**src/rtl/cog_vcap.sv**
```systemverilog
// Video/pin capture: samples 1 or 2 bits per pixel from one synchronized pin byte,
// packs them into 32-bit longs and hands them to the cog through a ready/get holding register.
//   state | meaning
//   IDLE  | capture stopped, holding register still readable
//   ARM   | counters loaded, waiting for the selected trigger edge
//   RUN   | counting pixels/frames, one long per frame
module cog_vcap #(
  parameter int CNT_W = 8,
  parameter int SET_W = 12
) (
  input  logic        clk_cog,
  input  logic        nres,
  input  logic        setcap,
  input  logic        setscl,
  input  logic        getcap,
  input  logic [31:0] data,
  input  logic [31:0] pin_in,
  output logic [31:0] cap_data,
  output logic        ready,
  output logic        overflow,
  output logic        busy
);

  typedef enum logic [1:0] {S_IDLE, S_ARM, S_RUN} state_t;

  state_t                   state, state_nxt;
  logic                     cfg_bpp2, cfg_pol;
  logic [2:0]               cfg_bt, cfg_b;
  logic [1:0]               cfg_g;
  logic [CNT_W+SET_W-1:0]   scl;
  logic [7:0]               sel_byte, s1, s2, s_d;
  logic [CNT_W-1:0]         pcnt, scl_p;
  logic [SET_W-1:0]         fcnt, scl_f;
  logic [31:0]              sh, sh_shift;
  logic [2:0]               b_nx;
  logic                     frame_end, pix, trig_edge, count_en, frame_evt;
  logic                     unused_bits;

  assign unused_bits = ^{data[31:30], data[25:16], data[12:11], data[8:3]};

  assign scl_p = scl[CNT_W+SET_W-1 -: CNT_W];
  assign scl_f = scl[SET_W-1:0];

  always_comb begin
    sel_byte = pin_in[7:0];
    case (cfg_g)
      2'd0: sel_byte = pin_in[7:0];
      2'd1: sel_byte = pin_in[15:8];
      2'd2: sel_byte = pin_in[23:16];
      2'd3: sel_byte = pin_in[31:24];
      default: sel_byte = pin_in[7:0];
    endcase
  end

  // 3-bit add wraps the second sample bit within the byte
  assign b_nx     = cfg_b + 3'd1;
  assign sh_shift = cfg_bpp2 ? {s2[b_nx], s2[cfg_b], sh[31:2]} : {s2[cfg_b], sh[31:1]};

  assign frame_end = (fcnt == SET_W'(1));
  assign pix       = (pcnt == CNT_W'(1)) | frame_end;
  assign trig_edge = cfg_pol ? (s2[cfg_bt] & ~s_d[cfg_bt]) : (~s2[cfg_bt] & s_d[cfg_bt]);
  // the trigger edge cycle already counts as the first RUN cycle
  assign count_en  = !setcap && ((state == S_RUN) || (state == S_ARM && trig_edge));
  assign frame_evt = count_en & frame_end;

  always_comb begin
    state_nxt = state;
    if (setcap)
      state_nxt = data[29] ? (data[27] ? S_ARM : S_RUN) : S_IDLE;
    else if (state == S_ARM && trig_edge)
      state_nxt = S_RUN;
  end

  always_ff @(posedge clk_cog or negedge nres) begin
    if (!nres) begin
      state <= S_IDLE;
      busy  <= 1'b0;
    end else begin
      state <= state_nxt;
      busy  <= (state_nxt != S_IDLE);
    end
  end

  always_ff @(posedge clk_cog or negedge nres) begin
    if (!nres) begin
      cfg_bpp2 <= 1'b0;
      cfg_pol  <= 1'b0;
      cfg_bt   <= '0;
      cfg_g    <= '0;
      cfg_b    <= '0;
      scl      <= '0;
      s1       <= '0;
      s2       <= '0;
      s_d      <= '0;
    end else begin
      if (setcap) begin
        cfg_bpp2 <= data[28];
        cfg_pol  <= data[26];
        cfg_bt   <= data[15:13];
        cfg_g    <= data[10:9];
        cfg_b    <= data[2:0];
      end
      if (setscl)
        scl <= data[CNT_W+SET_W-1:0];
      s1  <= sel_byte;
      s2  <= s1;
      s_d <= s2;
    end
  end

  always_ff @(posedge clk_cog or negedge nres) begin
    if (!nres) begin
      pcnt <= '0;
      fcnt <= '0;
      sh   <= '0;
    end else if (setcap && data[29]) begin
      pcnt <= scl_p;
      fcnt <= scl_f;
      sh   <= '0;
    end else if (count_en) begin
      if (frame_end) begin
        pcnt <= scl_p;
        fcnt <= scl_f;
        sh   <= '0;
      end else if (pix) begin
        pcnt <= scl_p;
        fcnt <= fcnt - SET_W'(1);
        sh   <= sh_shift;
      end else begin
        pcnt <= pcnt - CNT_W'(1);
        fcnt <= fcnt - SET_W'(1);
      end
    end
  end

  always_ff @(posedge clk_cog or negedge nres) begin
    if (!nres) begin
      cap_data <= '0;
      ready    <= 1'b0;
      overflow <= 1'b0;
    end else begin
      if (frame_evt) begin
        if (!ready || getcap)
          cap_data <= sh_shift;
        ready <= 1'b1;
      end else if (getcap && ready) begin
        ready <= 1'b0;
      end
      if (setcap)
        overflow <= 1'b0;
      else if (frame_evt && ready && !getcap)
        overflow <= 1'b1;
    end
  end

endmodule

```
**config.mk**
```make
export PLATFORM = ihp-sg13g2
export DESIGN_NAME = cog_vcap
export DESIGN_NICKNAME = d
export VERILOG_FILES = /design/src/rtl/cog_vcap.sv
export SDC_FILE = /design/constraint.sdc
export NUM_CORES = 1
export LEC_CHECK = 0
export BUFFER_PORTS_ARGS = -buffer_cell sg13g2_buf_2
export CAP_MARGIN = 20
export CORE_MARGIN = 25
export CORE_UTILIZATION = 40
export CTS_CLUSTER_SIZE = 8
export DETAILED_ROUTE_END_ITERATION = 8
export GPL_TIMING_DRIVEN = 0
export PLACE_DENSITY = 0.59
export SLEW_MARGIN = 20
export SYNTH_ARGS = -nofsm -noshare
export SYNTH_HDL_FRONTEND = slang
export SYNTH_SLANG_ARGS = --single-unit
export TNS_END_PERCENT = 1
```
**constraint.sdc**
```tcl
create_clock -name clk_cog -period 2.4 [get_ports clk_cog]
set_clock_uncertainty 0.05 [all_clocks]
set_input_delay 0.48 -clock clk_cog [delete_from_list [all_inputs] [get_ports clk_cog]]
set_output_delay 0.48 -clock clk_cog [all_outputs]
set_load 0.01 [all_outputs]
```
Yosys cells after proc, flatten, opt, wreduce, memory -nomap -nowiden
Cells that the tools add are included.
Widths: inputs -> output; s select.
Operators by class
  equal/unequal tests: 7
  reductions and logical operators: 19
  muxes and demuxes: 30
  add/subtract/negate cells: 3
  $lt $le $gt $ge: 3
  bitwise operators: 6
Operators with widths (number)
  $mux 32: 5
  $mux 12: 3
  $mux 8: 4
  $pmux 8 s4: 1
  $bmux 1 s3: 4
  $eq 12x1->1 const B: 1
  $lt 3x4->1 const B: 3
  $sub 12x1->12 const B: 1
  $mux 1: 9
  $eq 8x1->1 const B: 1
  $mux 2: 4
  $reduce_bool 2->1: 4
  $sub 8x1->8 const B: 1
  $eq 2x2->1 const B: 3
  $logic_and 1x1->1: 6
  $eq 2x1->1 const B: 2
  $reduce_and 2->1: 2
  $add 3x1->3 const B: 1
  $and 1x1->1: 3
  $logic_not 1->1: 3
  $reduce_bool 3->1: 1
  $logic_not 2->1: 1
  $logic_or 1x1->1: 2
  $not 1->1: 2
  $or 1x1->1: 1
Storage, ports and cells
  logic and storage cells: 85
  register bits after elaboration: 143
  output and inout bits: 35

Depth between registers and ports, before layout
Gate-level depths: netlist of run 1.
  depth after elaboration: 13
  gate-level depth with buffers: 13

Least setup slack after synthesis of run 1
Ideal clock, no wire load.
  kind: input-to-reg
  from: input setcap
  to: register cap_data[30]
  stages: 12
  path buffers: 5
  path slack: 0.533 ns
  arrival time: 1.695 ns
  required time: 2.228 ns
  path through: buf_2 nand2b_1 nor3_1 nand3b_1 nand3_1 buf_8 and2_1 buf_8 and2_1 buf_8 buf_16 mux2_1
Between the ends
  word-level cells in the longest chain between the ends: 4
RTL lines
  start: declaration: RTL line 13  | input logic setcap,
  $logic_not 1->1: RTL line 63  | assign count_en = !setcap && ((state == S_RUN) || (state == S_ARM && trig_edge));
  $logic_and 1x1->1: RTL line 63
  $and 1x1->1: RTL line 64  | assign frame_evt = count_en & frame_end;
  $reduce_and 2->1 (no line)
  end signal: assignment: RTL line 144  | cap_data <= sh_shift;
  end: declaration: RTL line 18  | output logic [31:0] cap_data,
Every way passes these cells.
A chain may end at the register's enable or synchronous reset.

Final worst setup path of run 1
  from: register cfg_bt[2]
  to: register cap_data[30]
Between the ends
  word-level cells in the longest chain between the ends: 10
RTL lines
  start: declaration: RTL line 28  | logic [2:0] cfg_bt, cfg_b;
  start signal: assignment: RTL line 99  | cfg_bt <= data[15:13];
  $bmux 1 s3: RTL line 61  | assign trig_edge = cfg_pol ? (s2[cfg_bt] & ~s_d[cfg_bt]) : (~s2[cfg_bt] & s_d[cfg_bt]);
  $mux 1 (not written as such): RTL line 61
  $not 1->1: RTL line 61
  $and 1x1->1: RTL line 61
  $mux 1 *: RTL line 61
  $logic_and 1x1->1 *: RTL line 63
  $logic_or 1x1->1 *: RTL line 63
  $logic_and 1x1->1 *: RTL line 63
  $and 1x1->1 *: RTL line 64
  $reduce_and 2->1 (no line) *
Every way passes the cells marked *; elsewhere a longest branch is shown, timed or not. The select of a mux whose other input is x is not followed.

==> results of run 1 <==
==> stage by stage <==
| step | setup TNS, ns | area, sq um | hold slack (ns) | utilization | setup slack, ns |
|---|---|---|---|---|---|
| floorplan | 0 | 12000 | 0.134 | - | 0.533 |
| global placement | -7.15 | 12900 | 0.136 | 0.438 | -0.111 |
| detailed placement | -8.54 | 13300 | 0.136 | 0.453 | -0.283 |
| CTS | 0 | 14900 | 0.143 | 0.507 | 0.0568 |
| global route | 0 | 14900 | 0.146 | 0.507 | 0.0419 |
| finish | 0 | 14900 | 0.141 | 0.507 | 0.184 |
==> sequential cells by signal, indices dropped and copies added (netlist names), 2 cells and up <==
name      cells
fcnt         12
cfg_bt        3
scl          20
s2            8
s1            8
state         2
cfg_g         2
cap_data     32
sh           31
cfg_b         3
s_d           8
pcnt          8
==> metal layers <==
layer,wire [um],share of wire,vias up,GRT usage
Metal4,492,0.019,0,0.000861
Metal2,13000,0.51,2495,0.163
Metal5,0,0,-,0
Metal1,-,-,2720,-
Metal3,12200,0.48,82,0.116
==> worst max-delay path by stage <==
stage                          from  slack [ns]  depth (start not counted)      endpoint
final                     cfg_bt[2]        0.18                         14  cap_data[30]
after global routing      cfg_bt[1]        0.04                         14        sh[28]
after CTS                 cfg_bt[2]        0.06                         13        sh[28]
after detailed placement     setcap       -0.28                         14        sh[25]
after global placement         nres       -0.11                          1         s1[7]
after floorplan              setcap        0.53                         12  cap_data[30]
==> cells by family after synthesis <==
| logic type | Yosys count | synth area share |
|---|---|---|
| muxes | 51 | 0.104 |
| DFF | 142 | 0.579 |
| buffers and inverters | 56 | 0.0474 |
| AOI/OAI and AO/OA | 190 | 0.147 |
| xor gates and xnor gates | 5 | 0.00604 |
| and+or+nand+nor | 164 | 0.117 |
==> final cells by class <==
| cell class | instances | share of cell area |
|---|---|---|
| Buffer | 49 | 0.0357 |
| Clock buffer | 49 | 0.101 |
| Clock inverter | 14 | 0.00511 |
| Inverter | 7 | 0.00256 |
| Multi-Input combinational cell | 410 | 0.301 |
| Sequential cell | 142 | 0.467 |
| Timing Repair Buffer | 156 | 0.0877 |
==> cells in the final DEF (no fill, tap or decap) <==
| cell type | n |
|---|---|
| nand3_1 | 11 |
| a21o_1 | 2 |
| xnor2_1 | 4 |
| nand2_1 | 49 |
| and3_1 | 1 |
| inv_1 | 21 |
| nor3_1 | 11 |
| and2_1 | 11 |
| a221oi_1 | 3 |
| a22oi_1 | 8 |
| nor2b_1 | 42 |
| nor2_1 | 15 |
| nand4_1 | 2 |
| or4_1 | 2 |
| dfrbpq_1 | 142 |
| mux2_1 | 35 |
| nand2b_1 | 9 |
| nand3b_1 | 2 |
| xor2_1 | 1 |
| buf_16 | 17 |
| buf_2 | 106 |
| o21ai_1 | 77 |
| buf_8 | 39 |
| a21oi_1 | 100 |
| and4_1 | 1 |
| buf_4 | 3 |
| or2_1 | 3 |
| nor4_1 | 5 |
| buf_1 | 89 |
| mux4_1 | 16 |
==> power by group <==
| part | internal (uW) | switching (uW) |
|---|---|---|
| registers | 3490 | 108 |
| clock network | 1990 | 869 |
| logic | 301 | 329 |
==> results.ini, run 1 <==
[floorplanning]
row_count=45
initial_core_util=0.409
core_area_sq_um=29400
die_area_sq_um=49900
dieHeight_um=223
n_tap_cell=0
pin_count=104
die_w_um=223

[routing]
vias=5297
drc_errors=0
drtIter0Drc=275
firstDrtPassIters=4
wl_per_cell_um=31.0
wirelength_mm=25.7
postRouteAntennaNets=0
viasPerCell=6.41

[layout]
final_cells=827
register_area_sq_um=6960
fill_cells=1640
drive_gt1_frac=0.200
multiInputGateArea_sq_um=4490
diodes=0
nets=884
syn_to_final_growth_pct=24.0

[yosys]
ys_seq_area_frac=0.579
syn-instance-count=608
syn_area_per_cell_sq_um=19.8
synth_commonest_cells=dfrbpq_1, a21oi_1, o21ai_1, nand2_1, nor2b_1
yosysUniqueCellTypes=30
yosysTopAreaCellShare=0.579
ys_warn_count=1
synth_fp_nets=677
synth_top_cell_by_area=dfrbpq_1
ys_seq_elements=142
synth_area_sq_um=12000
synthTopCellsByArea=dfrbpq_1, a21oi_1, o21ai_1
synth.most_common_cell=dfrbpq_1
synthFlopType=dfrbpq_1

[setup_path]
r2r-end=cap_data[30]
crit_top_cell=buf_8
critPathRequiredTime_ns=2.60
crit_path_cell_trace=buf_4 > mux4_1 > mux2_1 > nand3b_1 > nand3_1 > buf_8 > buf_2 > and2_1 > buf_8 > and2_1 > buf_8 > buf_16 > buf_1 > mux2_1
r2r_slack_ns=0.18
crit_path_max_incr_delay_ns=0.23
cp-start-kind=register
crit_family=buffers and inverters
ff2ff_path_depth=14
cp-end-kind=register
path_class=register to register
crit_arrival_ns=2.42
critPathBufInv=7
crit_fanout=8
reg2reg_from=cfg_bt[2]
crit_slowest_cell=mux4_1

[min_path]
hold_end=s2[1]
worstHoldPathCells=0
min_from=s1[1]
hold_class=register to register

[global_route]
track_usage=0.0687
grt_max_degree=17
gr-total-overflow=0
antenna_found_initial=0
grt_pass1_vias=5627
grt_pass1_wl_mm=39.9

[sta]
tightest_slew_ns=0.380
fin_crit_sh=0.923
period_needed_ns=2.22
slew_viol_final=0
fmax_mhz=451
rsz0062_at_grt=false
drv_fanout=1
relSlewSlack=0.848
report.final.setup_viol=0
finalHoldViolCount=0

[clock_network]
ctsResizeCount=0
cts-htree-levels=5
root_buffer=buf_8
clk_path_buf_depth=3
ctsHoldBuffers=0
clock_sinks=142
cts_buffers=49
tritoncts=built
insertion_delay_ns=0.38
cts_setup_buffers=0
clk_pin_slew_worst_paths_ns=0.02

[power]
ir_drop_mv=15.7
power_uw=7090
leakagePower_uw=1.01
power.density_nw_per_um2=476

[placement]
place.gp.congestion=0.597
dp_hpwl_mm=19.5
port_buffers=93
placedCellCount=764

[job]
maxCapViolCount=0

[outcome]
status=finished with violations
violations=max-fanout violations

Power figures use the tool's default switching activity.
==> run 2: changes to the inputs <==
--- a/config.mk
+++ b/config.mk
@@ -8,11 +8,11 @@
 export BUFFER_PORTS_ARGS = -buffer_cell sg13g2_buf_2
 export CAP_MARGIN = 20
 export CORE_MARGIN = 25
-export CORE_UTILIZATION = 40
+export CORE_UTILIZATION = 57
 export CTS_CLUSTER_SIZE = 8
 export DETAILED_ROUTE_END_ITERATION = 8
 export GPL_TIMING_DRIVEN = 0
-export PLACE_DENSITY = 0.59
+export PLACE_DENSITY = 0.8
 export SLEW_MARGIN = 20
 export SYNTH_ARGS = -nofsm -noshare
 export SYNTH_HDL_FRONTEND = slang
==> run 2 against run 1 <==
Against the previous run: the flow still finishes with violations (max-fanout violations); non-clock buffer count did not move; cell count did not move; clock power hardly changed; first-iteration DRC count is 32% higher; global-route usage grew 2.1 points; register-to-register slack got worse by 0.02 ns; flip-flop and latch count is the same; sequential power about the same; critical path type unchanged; critical endpoint is now sh[22]; highest routed layer is now Metal5.
==> results.ini, run 2 (same netlist as run 1, synthesis figures left out) <==
[layout]
fin_util=0.718  ; was 0.507
nets=884  ; unchanged
final_common_cell=dfrbpq_1  ; unchanged
top_regs=cap_data: 32 flops, sh: 31 flops, scl: 20 flops  ; unchanged
diodes=0  ; unchanged
fill_cells=858  ; was 1,640
drive_gt1_frac=0.197  ; was 0.200
final_cells=827  ; unchanged
register_area_sq_um=6960  ; unchanged
regMostFlops=cap_data  ; unchanged
multiInputGateArea_sq_um=4490  ; unchanged
largest_register_ffs=32  ; unchanged
syn_to_final_growth_pct=24.0  ; about the same
final_cell_mix=dfrbpq_1, buf_2, a21oi_1  ; unchanged

[clock_network]
ctsHoldBuffers=0  ; unchanged
cts_buffers=49  ; unchanged
clk_pin_slew_worst_paths_ns=0.03  ; was 0.02 ns
clk_path_buf_depth=3  ; unchanged
clock_sinks=142  ; unchanged
tritoncts=built  ; unchanged
root_buffer=buf_8  ; unchanged
insertion_delay_ns=0.37  ; was 0.38 ns
cts-htree-levels=5  ; unchanged

[setup_path]
crit_path_max_incr_delay_ns=0.23  ; about the same
crit_arrival_ns=2.41  ; was 2.42 ns
critPathRequiredTime_ns=2.58  ; was 2.60 ns
reg2reg_from=cfg_bt[2]  ; unchanged
path_class=register to register  ; unchanged
crit_slowest_cell=mux4_1  ; unchanged
crit_fanout=8  ; unchanged
startpoint=cfg_bt[2]  ; unchanged
cp-start-kind=register  ; unchanged
cp-end-kind=register  ; unchanged
crit_path_cell_trace=buf_4 > mux4_1 > mux2_1 > nand3b_1 > nand3_1 > buf_8 > buf_2 > nand3_1 > buf_2 > buf_1 > buf_4 > buf_1 > o21ai_1  ; was buf_4 > mux4_1 > mux2_1 > nand3b_1 > nand3_1 > buf_8 > buf_2 > and2_1 > buf_8 > and2_1 > buf_8 > buf_16 > buf_1 > mux2_1

[placement]
dp_hpwl_mm=19.4  ; was 19.5 mm
post-place-ws_ns=-0.232  ; was -0.283 ns
place.gp.congestion=0.590  ; was 0.597
placedCellCount=763  ; was 764
port_buffers=93  ; unchanged

[power]
ir_drop_mv=8.08  ; was 15.7 mV
power.density_nw_per_um2=476  ; about the same
power_uw=7090  ; about the same
leakagePower_uw=0.495  ; was 1.01 uW
combPwrFrac=0.090  ; was 0.089
clkPwrFrac=0.401  ; was 0.403
p_sw_uw=1310  ; about the same
sw_frac_of_total=0.184  ; about the same
internal_power_uw=5790  ; about the same
seqPwrFrac=0.509  ; was 0.508

[sta]
slew_viol_final=0  ; unchanged
rsz0062_at_grt=false  ; unchanged
relSlewSlack=0.851  ; was 0.848
fin_setup_tns_ns=0  ; unchanged
setup_ws_ns=0.167  ; was 0.184 ns
fin_crit_sh=0.930  ; was 0.923
report.final.setup_viol=0  ; unchanged
drv_fanout=1  ; unchanged
period_needed_ns=2.23  ; was 2.22 ns
fmax_mhz=448  ; was 451 MHz
tightest_slew_ns=0.373  ; was 0.380 ns
finalHoldViolCount=0  ; unchanged

[routing]
postRouteAntennaNets=0  ; unchanged
viasPerCell=6.61  ; was 6.41
vias=5466  ; was 5,297
wl_per_cell_um=31.4  ; was 31.0 um
drc_errors=0  ; unchanged
drtIter0Drc=362  ; was 275
firstDrtPassIters=5  ; was 4
wirelength_mm=26.0  ; was 25.7 mm

[outcome]
status=finished with violations  ; unchanged
violations=max-fanout violations  ; unchanged

[floorplanning]
die_w_um=195  ; was 223 um
n_tap_cell=0  ; unchanged
initial_core_util=0.579  ; was 0.409
dieHeight_um=195  ; was 223 um
row_count=38  ; was 45
pin_count=104  ; unchanged
die_area_sq_um=38100  ; was 49,900 sq um
core_area_sq_um=20800  ; was 29,400 sq um

[global_route]
grt_pass1_wl_mm=39.8  ; was 39.9 mm
gr-total-overflow=0  ; unchanged
track_usage=0.0897  ; was 0.0687
antenna_found_initial=0  ; unchanged
grt_pass1_vias=5585  ; was 5,627
grt_max_degree=17  ; unchanged

[min_path]
hold_class=register to register  ; unchanged
min_from=s1[0]  ; was s1[1]

[job]
maxCapViolCount=0  ; unchanged

[run 2: cell type report]
class / count / area share
Clock buffer: 49 / 0.101
Inverter: 7 / 0.00256
Multi-Input combinational cell: 410 / 0.301
Timing Repair Buffer: 156 / 0.0874
Sequential cell: 142 / 0.467
Clock inverter: 14 / 0.00511
Buffer: 49 / 0.0357
[run 2: per-stage QoR]
| stage | hold slack (ns) | instance area, sq um |
|---|---|---|
| 2_1_floorplan | 0.134 | 12000 |
| 3_3_place_gp | 0.135 | 12900 |
| 3_5_place_dp | 0.135 | 13300 |
| 4_1_cts | 0.143 | 14900 |
| 5_1_grt | 0.145 | 14900 |
| 6_report | 0.142 | 14900 |
[run 2: what timing repair did]
action	CTS	global route
setup buffers	0	1
resized for setup	0	1
setup endpoints to repair	0	11
[run 2: per-layer routing]
| metal | track usage | vias to the layer above | wire length (um) |
|---|---|---|---|
| Metal5 | 0 | - | 58 |
| Metal4 | 0.00126 | 6 | 1010 |
| Metal3 | 0.137 | 178 | 11100 |
| Metal2 | 0.231 | 2574 | 13800 |
| Metal1 | - | 2708 | - |
[run 2: final timing paths]
| path | to | depth (start not counted) | slack [ns] |
|---|---|---|---|
| max | sh[22] | 13 | 0.17 |
| min | s2[0] | 0 | 0.14 |
| max reg2reg | sh[22] | 13 | 0.17 |
| min reg2reg | s2[0] | 0 | 0.14 |
| max in group asynchronous | cap_data[10] | 5 | 1.21 |
| min in group asynchronous | sh[5] | 2 | 0.42 |
[run 2: worst max-delay path: cells and delay by family, from the launching register on]
family                 cells  cell delay [ns]
AO/OA/AOI/OAI              1             0.12
buffers and inverters      7             0.88
flip-flops                 1             0.17
multiplexers               2             0.45
AND/OR/NAND/NOR            3             0.42
[run 2: power by group through the flow]
| stage | sequential, uW | clock [uW] | combinational, uW |
|---|---|---|---|
| 2_1_floorplan | 3600 | 0 | 419 |
| 3_3_place_gp | 3630 | 0 | 567 |
| 3_5_place_dp | 3630 | 0 | 623 |
| 4_1_cts | 3610 | 2860 | 631 |
| 5_1_grt | 3630 | 2970 | 695 |
| 6_report | 3610 | 2840 | 638 |
==> run 3: changes to the inputs <==
--- a/config.mk
+++ b/config.mk
@@ -13,6 +13,7 @@
 export DETAILED_ROUTE_END_ITERATION = 8
 export GPL_TIMING_DRIVEN = 0
 export PLACE_DENSITY = 0.8
+export RECOVER_POWER = 100
 export SLEW_MARGIN = 20
 export SYNTH_ARGS = -nofsm -noshare
 export SYNTH_HDL_FRONTEND = slang
==> constraint.sdc (replaced) <==
create_clock -name clk_cog -period 2.35 [get_ports clk_cog]
set_clock_uncertainty 0.05 [all_clocks]
set_input_delay 0.47 -clock clk_cog [delete_from_list [all_inputs] [get_ports clk_cog]]
set_output_delay 0.47 -clock clk_cog [all_outputs]
set_load 0.01 [all_outputs]
==> run 3 against run 2 <==
Against the previous run: design area shrank 0.48%; setup slack lost 0.050 ns; combinational power grew 2%; the run still ends with max-fanout violations unresolved; global-route usage is the same; total power grew 2.2%; maximum frequency is essentially flat; clock power grew 2%; register-to-register slack lost 0.05 ns; sequential power grew 2%; critical path type unchanged; cell count is the same; clock-buffer cell count is the same; sequential share of layout area grew 0.22 points.
==> results.ini, run 3 (same netlist as run 1, synthesis figures left out) <==
[outcome]
status=finished with violations  ; unchanged
violations=max-fanout violations  ; unchanged

[routing]
viasPerCell=6.60  ; was 6.61
wirelength_mm=26.0  ; about the same
vias=5460  ; was 5,466
wl_per_cell_um=31.5  ; was 31.4 um
firstDrtPassIters=4  ; was 5
postRouteAntennaNets=0  ; unchanged
metal2Wirelength_mm=13.9  ; was 13.8 mm
routed-wl-metal3_mm=11.2  ; was 11.1 mm
drtIter0Drc=330  ; was 362
wl_metal4_um=876  ; was 1.01 mm
drc_errors=0  ; unchanged

[floorplanning]
die_w_um=195  ; unchanged
die_area_sq_um=38100  ; unchanged
dieHeight_um=195  ; unchanged
pin_count=104  ; unchanged
initial_core_util=0.579  ; unchanged
row_count=38  ; unchanged
core_area_sq_um=20800  ; unchanged
n_tap_cell=0  ; unchanged

[layout]
multiInputGateArea_sq_um=4490  ; unchanged
final_cell_mix=dfrbpq_1, buf_1, a21oi_1  ; was dfrbpq_1, buf_2, a21oi_1
syn_to_final_growth_pct=23.4  ; was 24.0%
fin_util=0.715  ; was 0.718
top_regs=cap_data: 32 flops, sh: 31 flops, scl: 20 flops  ; unchanged
largest_register_ffs=32  ; unchanged
register_area_sq_um=6960  ; unchanged
diodes=0  ; unchanged
final_cells=827  ; unchanged
regMostFlops=cap_data  ; unchanged
fill_cells=874  ; was 858
drive_gt1_frac=0.150  ; was 0.197
nets=884  ; unchanged
final_common_cell=dfrbpq_1  ; unchanged

[global_route]
grt_pass1_wl_mm=39.8  ; unchanged
gr-total-overflow=0  ; unchanged
grt_pass1_vias=5585  ; unchanged
track_usage=0.0897  ; unchanged
grt_max_degree=17  ; unchanged
antenna_found_initial=0  ; unchanged

[clock_network]
clk_path_buf_depth=3  ; unchanged
tritoncts=built  ; unchanged
root_buffer=buf_8  ; unchanged
cts_buffers=49  ; unchanged
clk_pin_slew_worst_paths_ns=0.03  ; about the same
cts-htree-levels=5  ; unchanged
clock_sinks=142  ; unchanged
insertion_delay_ns=0.37  ; about the same

[setup_path]
crit_path_cell_trace=buf_8 > mux4_1 > mux2_1 > buf_4 > nand3b_1 > nand3_1 > buf_8 > buf_2 > and2_1 > buf_8 > and2_1 > buf_8 > buf_16 > buf_1 > mux2_1  ; was buf_4 > mux4_1 > mux2_1 > nand3b_1 > nand3_1 > buf_8 > buf_2 > nand3_1 > buf_2 > buf_1 > buf_4 > buf_1 > o21ai_1
crit_path_max_incr_delay_ns=0.22  ; was 0.23 ns
cp-endpoint=cap_data[30]  ; was sh[22]
crit_family=buffers and inverters  ; unchanged
crit_fanout=8  ; unchanged
r2r_slack_ns=0.12  ; was 0.17 ns
cp-end-kind=register  ; unchanged
critPathRequiredTime_ns=2.54  ; was 2.58 ns
cp-start-kind=register  ; unchanged
crit_cells=15  ; was 13
ff2ff_path_depth=15  ; was 13
path_class=register to register  ; unchanged
crit_arrival_ns=2.43  ; was 2.41 ns
startpoint=cfg_bt[1]  ; was cfg_bt[2]
crit_top_cell=buf_8
crit_slowest_cell=mux4_1  ; unchanged
reg2reg_from=cfg_bt[1]  ; was cfg_bt[2]
critPathBufInv=8  ; was 7
r2r-end=cap_data[30]  ; was sh[22]

[min_path]
min_from=s1[0]  ; unchanged
hold_class=register to register  ; unchanged

[placement]
port_buffers=93  ; unchanged
placedCellCount=763  ; unchanged
dp_hpwl_mm=19.4  ; unchanged
post-place-ws_ns=-0.272  ; was -0.232 ns
place.gp.congestion=0.590  ; unchanged

[sta]
slew_viol_final=0  ; unchanged
relSlewSlack=0.851  ; unchanged
setup_ws_ns=0.117  ; was 0.167 ns
rsz0062_at_grt=false  ; unchanged
tightest_slew_ns=0.373  ; about the same
fin_setup_tns_ns=0  ; unchanged
drv_fanout=1  ; unchanged
report.final.setup_viol=0  ; unchanged
finalHoldViolCount=0  ; unchanged
fmax_mhz=448  ; about the same
fin_crit_sh=0.950  ; was 0.930
period_needed_ns=2.23  ; about the same

[power]
leakagePower_uw=0.494  ; was 0.495 uW
power.density_nw_per_um2=489  ; was 476 nW/um^2
ir_drop_mv=8.27  ; was 8.08 mV

[job]
maxCapViolCount=0  ; unchanged

==> run 3: cell count changes in the layout (fill, tap and decap cells not counted) <==
cell / before / now
buf_1: 91 / 130
buf_2: 104 / 65
==> run 3: worst min path at each step <==
stage               depth (start not counted)  slack (ns)    end
finish                                      0        0.14  s2[0]
CTS                                         0        0.14  s2[5]
global placement                            0        0.13  s2[2]
detailed placement                          0        0.14  s2[6]
floorplan                                   0        0.13  s2[0]
global route                                0        0.15  s2[5]
==> run 3: stage by stage <==
step	cell area, sq um	hold slack [ns]	power (uW)
finish	14800	0.142	7250
CTS	14900	0.143	7250
floorplan	12000	0.134	4100
detailed placement	13300	0.135	4340
global route	14800	0.145	7450
global placement	12900	0.135	4280
==> run 3: report_power, final <==
part	total, uW	switching (uW)	internal (uW)
clock network	2910	876	2030
registers	3690	122	3570
logic	650	347	303
total	7250	1340	5910
==> run 3: worst register-to-register path, stage delays in order (launching register included) <==
cell and delay [ns]:
dfrbpq_1 0.19, buf_8 0.09, mux4_1 0.22, mux2_1 0.14, buf_4 0.10, nand3b_1 0.18, nand3_1 0.11, buf_8 0.10
buf_2 0.12, and2_1 0.13, buf_8 0.08, and2_1 0.09, buf_8 0.09, buf_16 0.07, buf_1 0.16, mux2_1 0.20
==> run 3: layout make-up <==
cell class,instances,area share
Buffer,49,0.0352
Clock buffer,49,0.101
Clock inverter,14,0.00514
Inverter,7,0.00257
Multi-Input combinational cell,410,0.303
Sequential cell,142,0.469
Timing Repair Buffer,156,0.0837
==> run 3: metal layers <==
| metal | GRT usage | share of wire |
|---|---|---|
| Metal5 | 0 | 0.00065 |
| Metal4 | 0.00126 | 0.034 |
| Metal3 | 0.137 | 0.43 |
| Metal2 | 0.231 | 0.54 |
==> run 3: what timing repair did <==
action | in CTS | in global routing
endpoints found under the setup margin | 0 | 33
setup buffers | 0 | 1
hold buffers | 0 | 0
gates resized for setup | 0 | 3
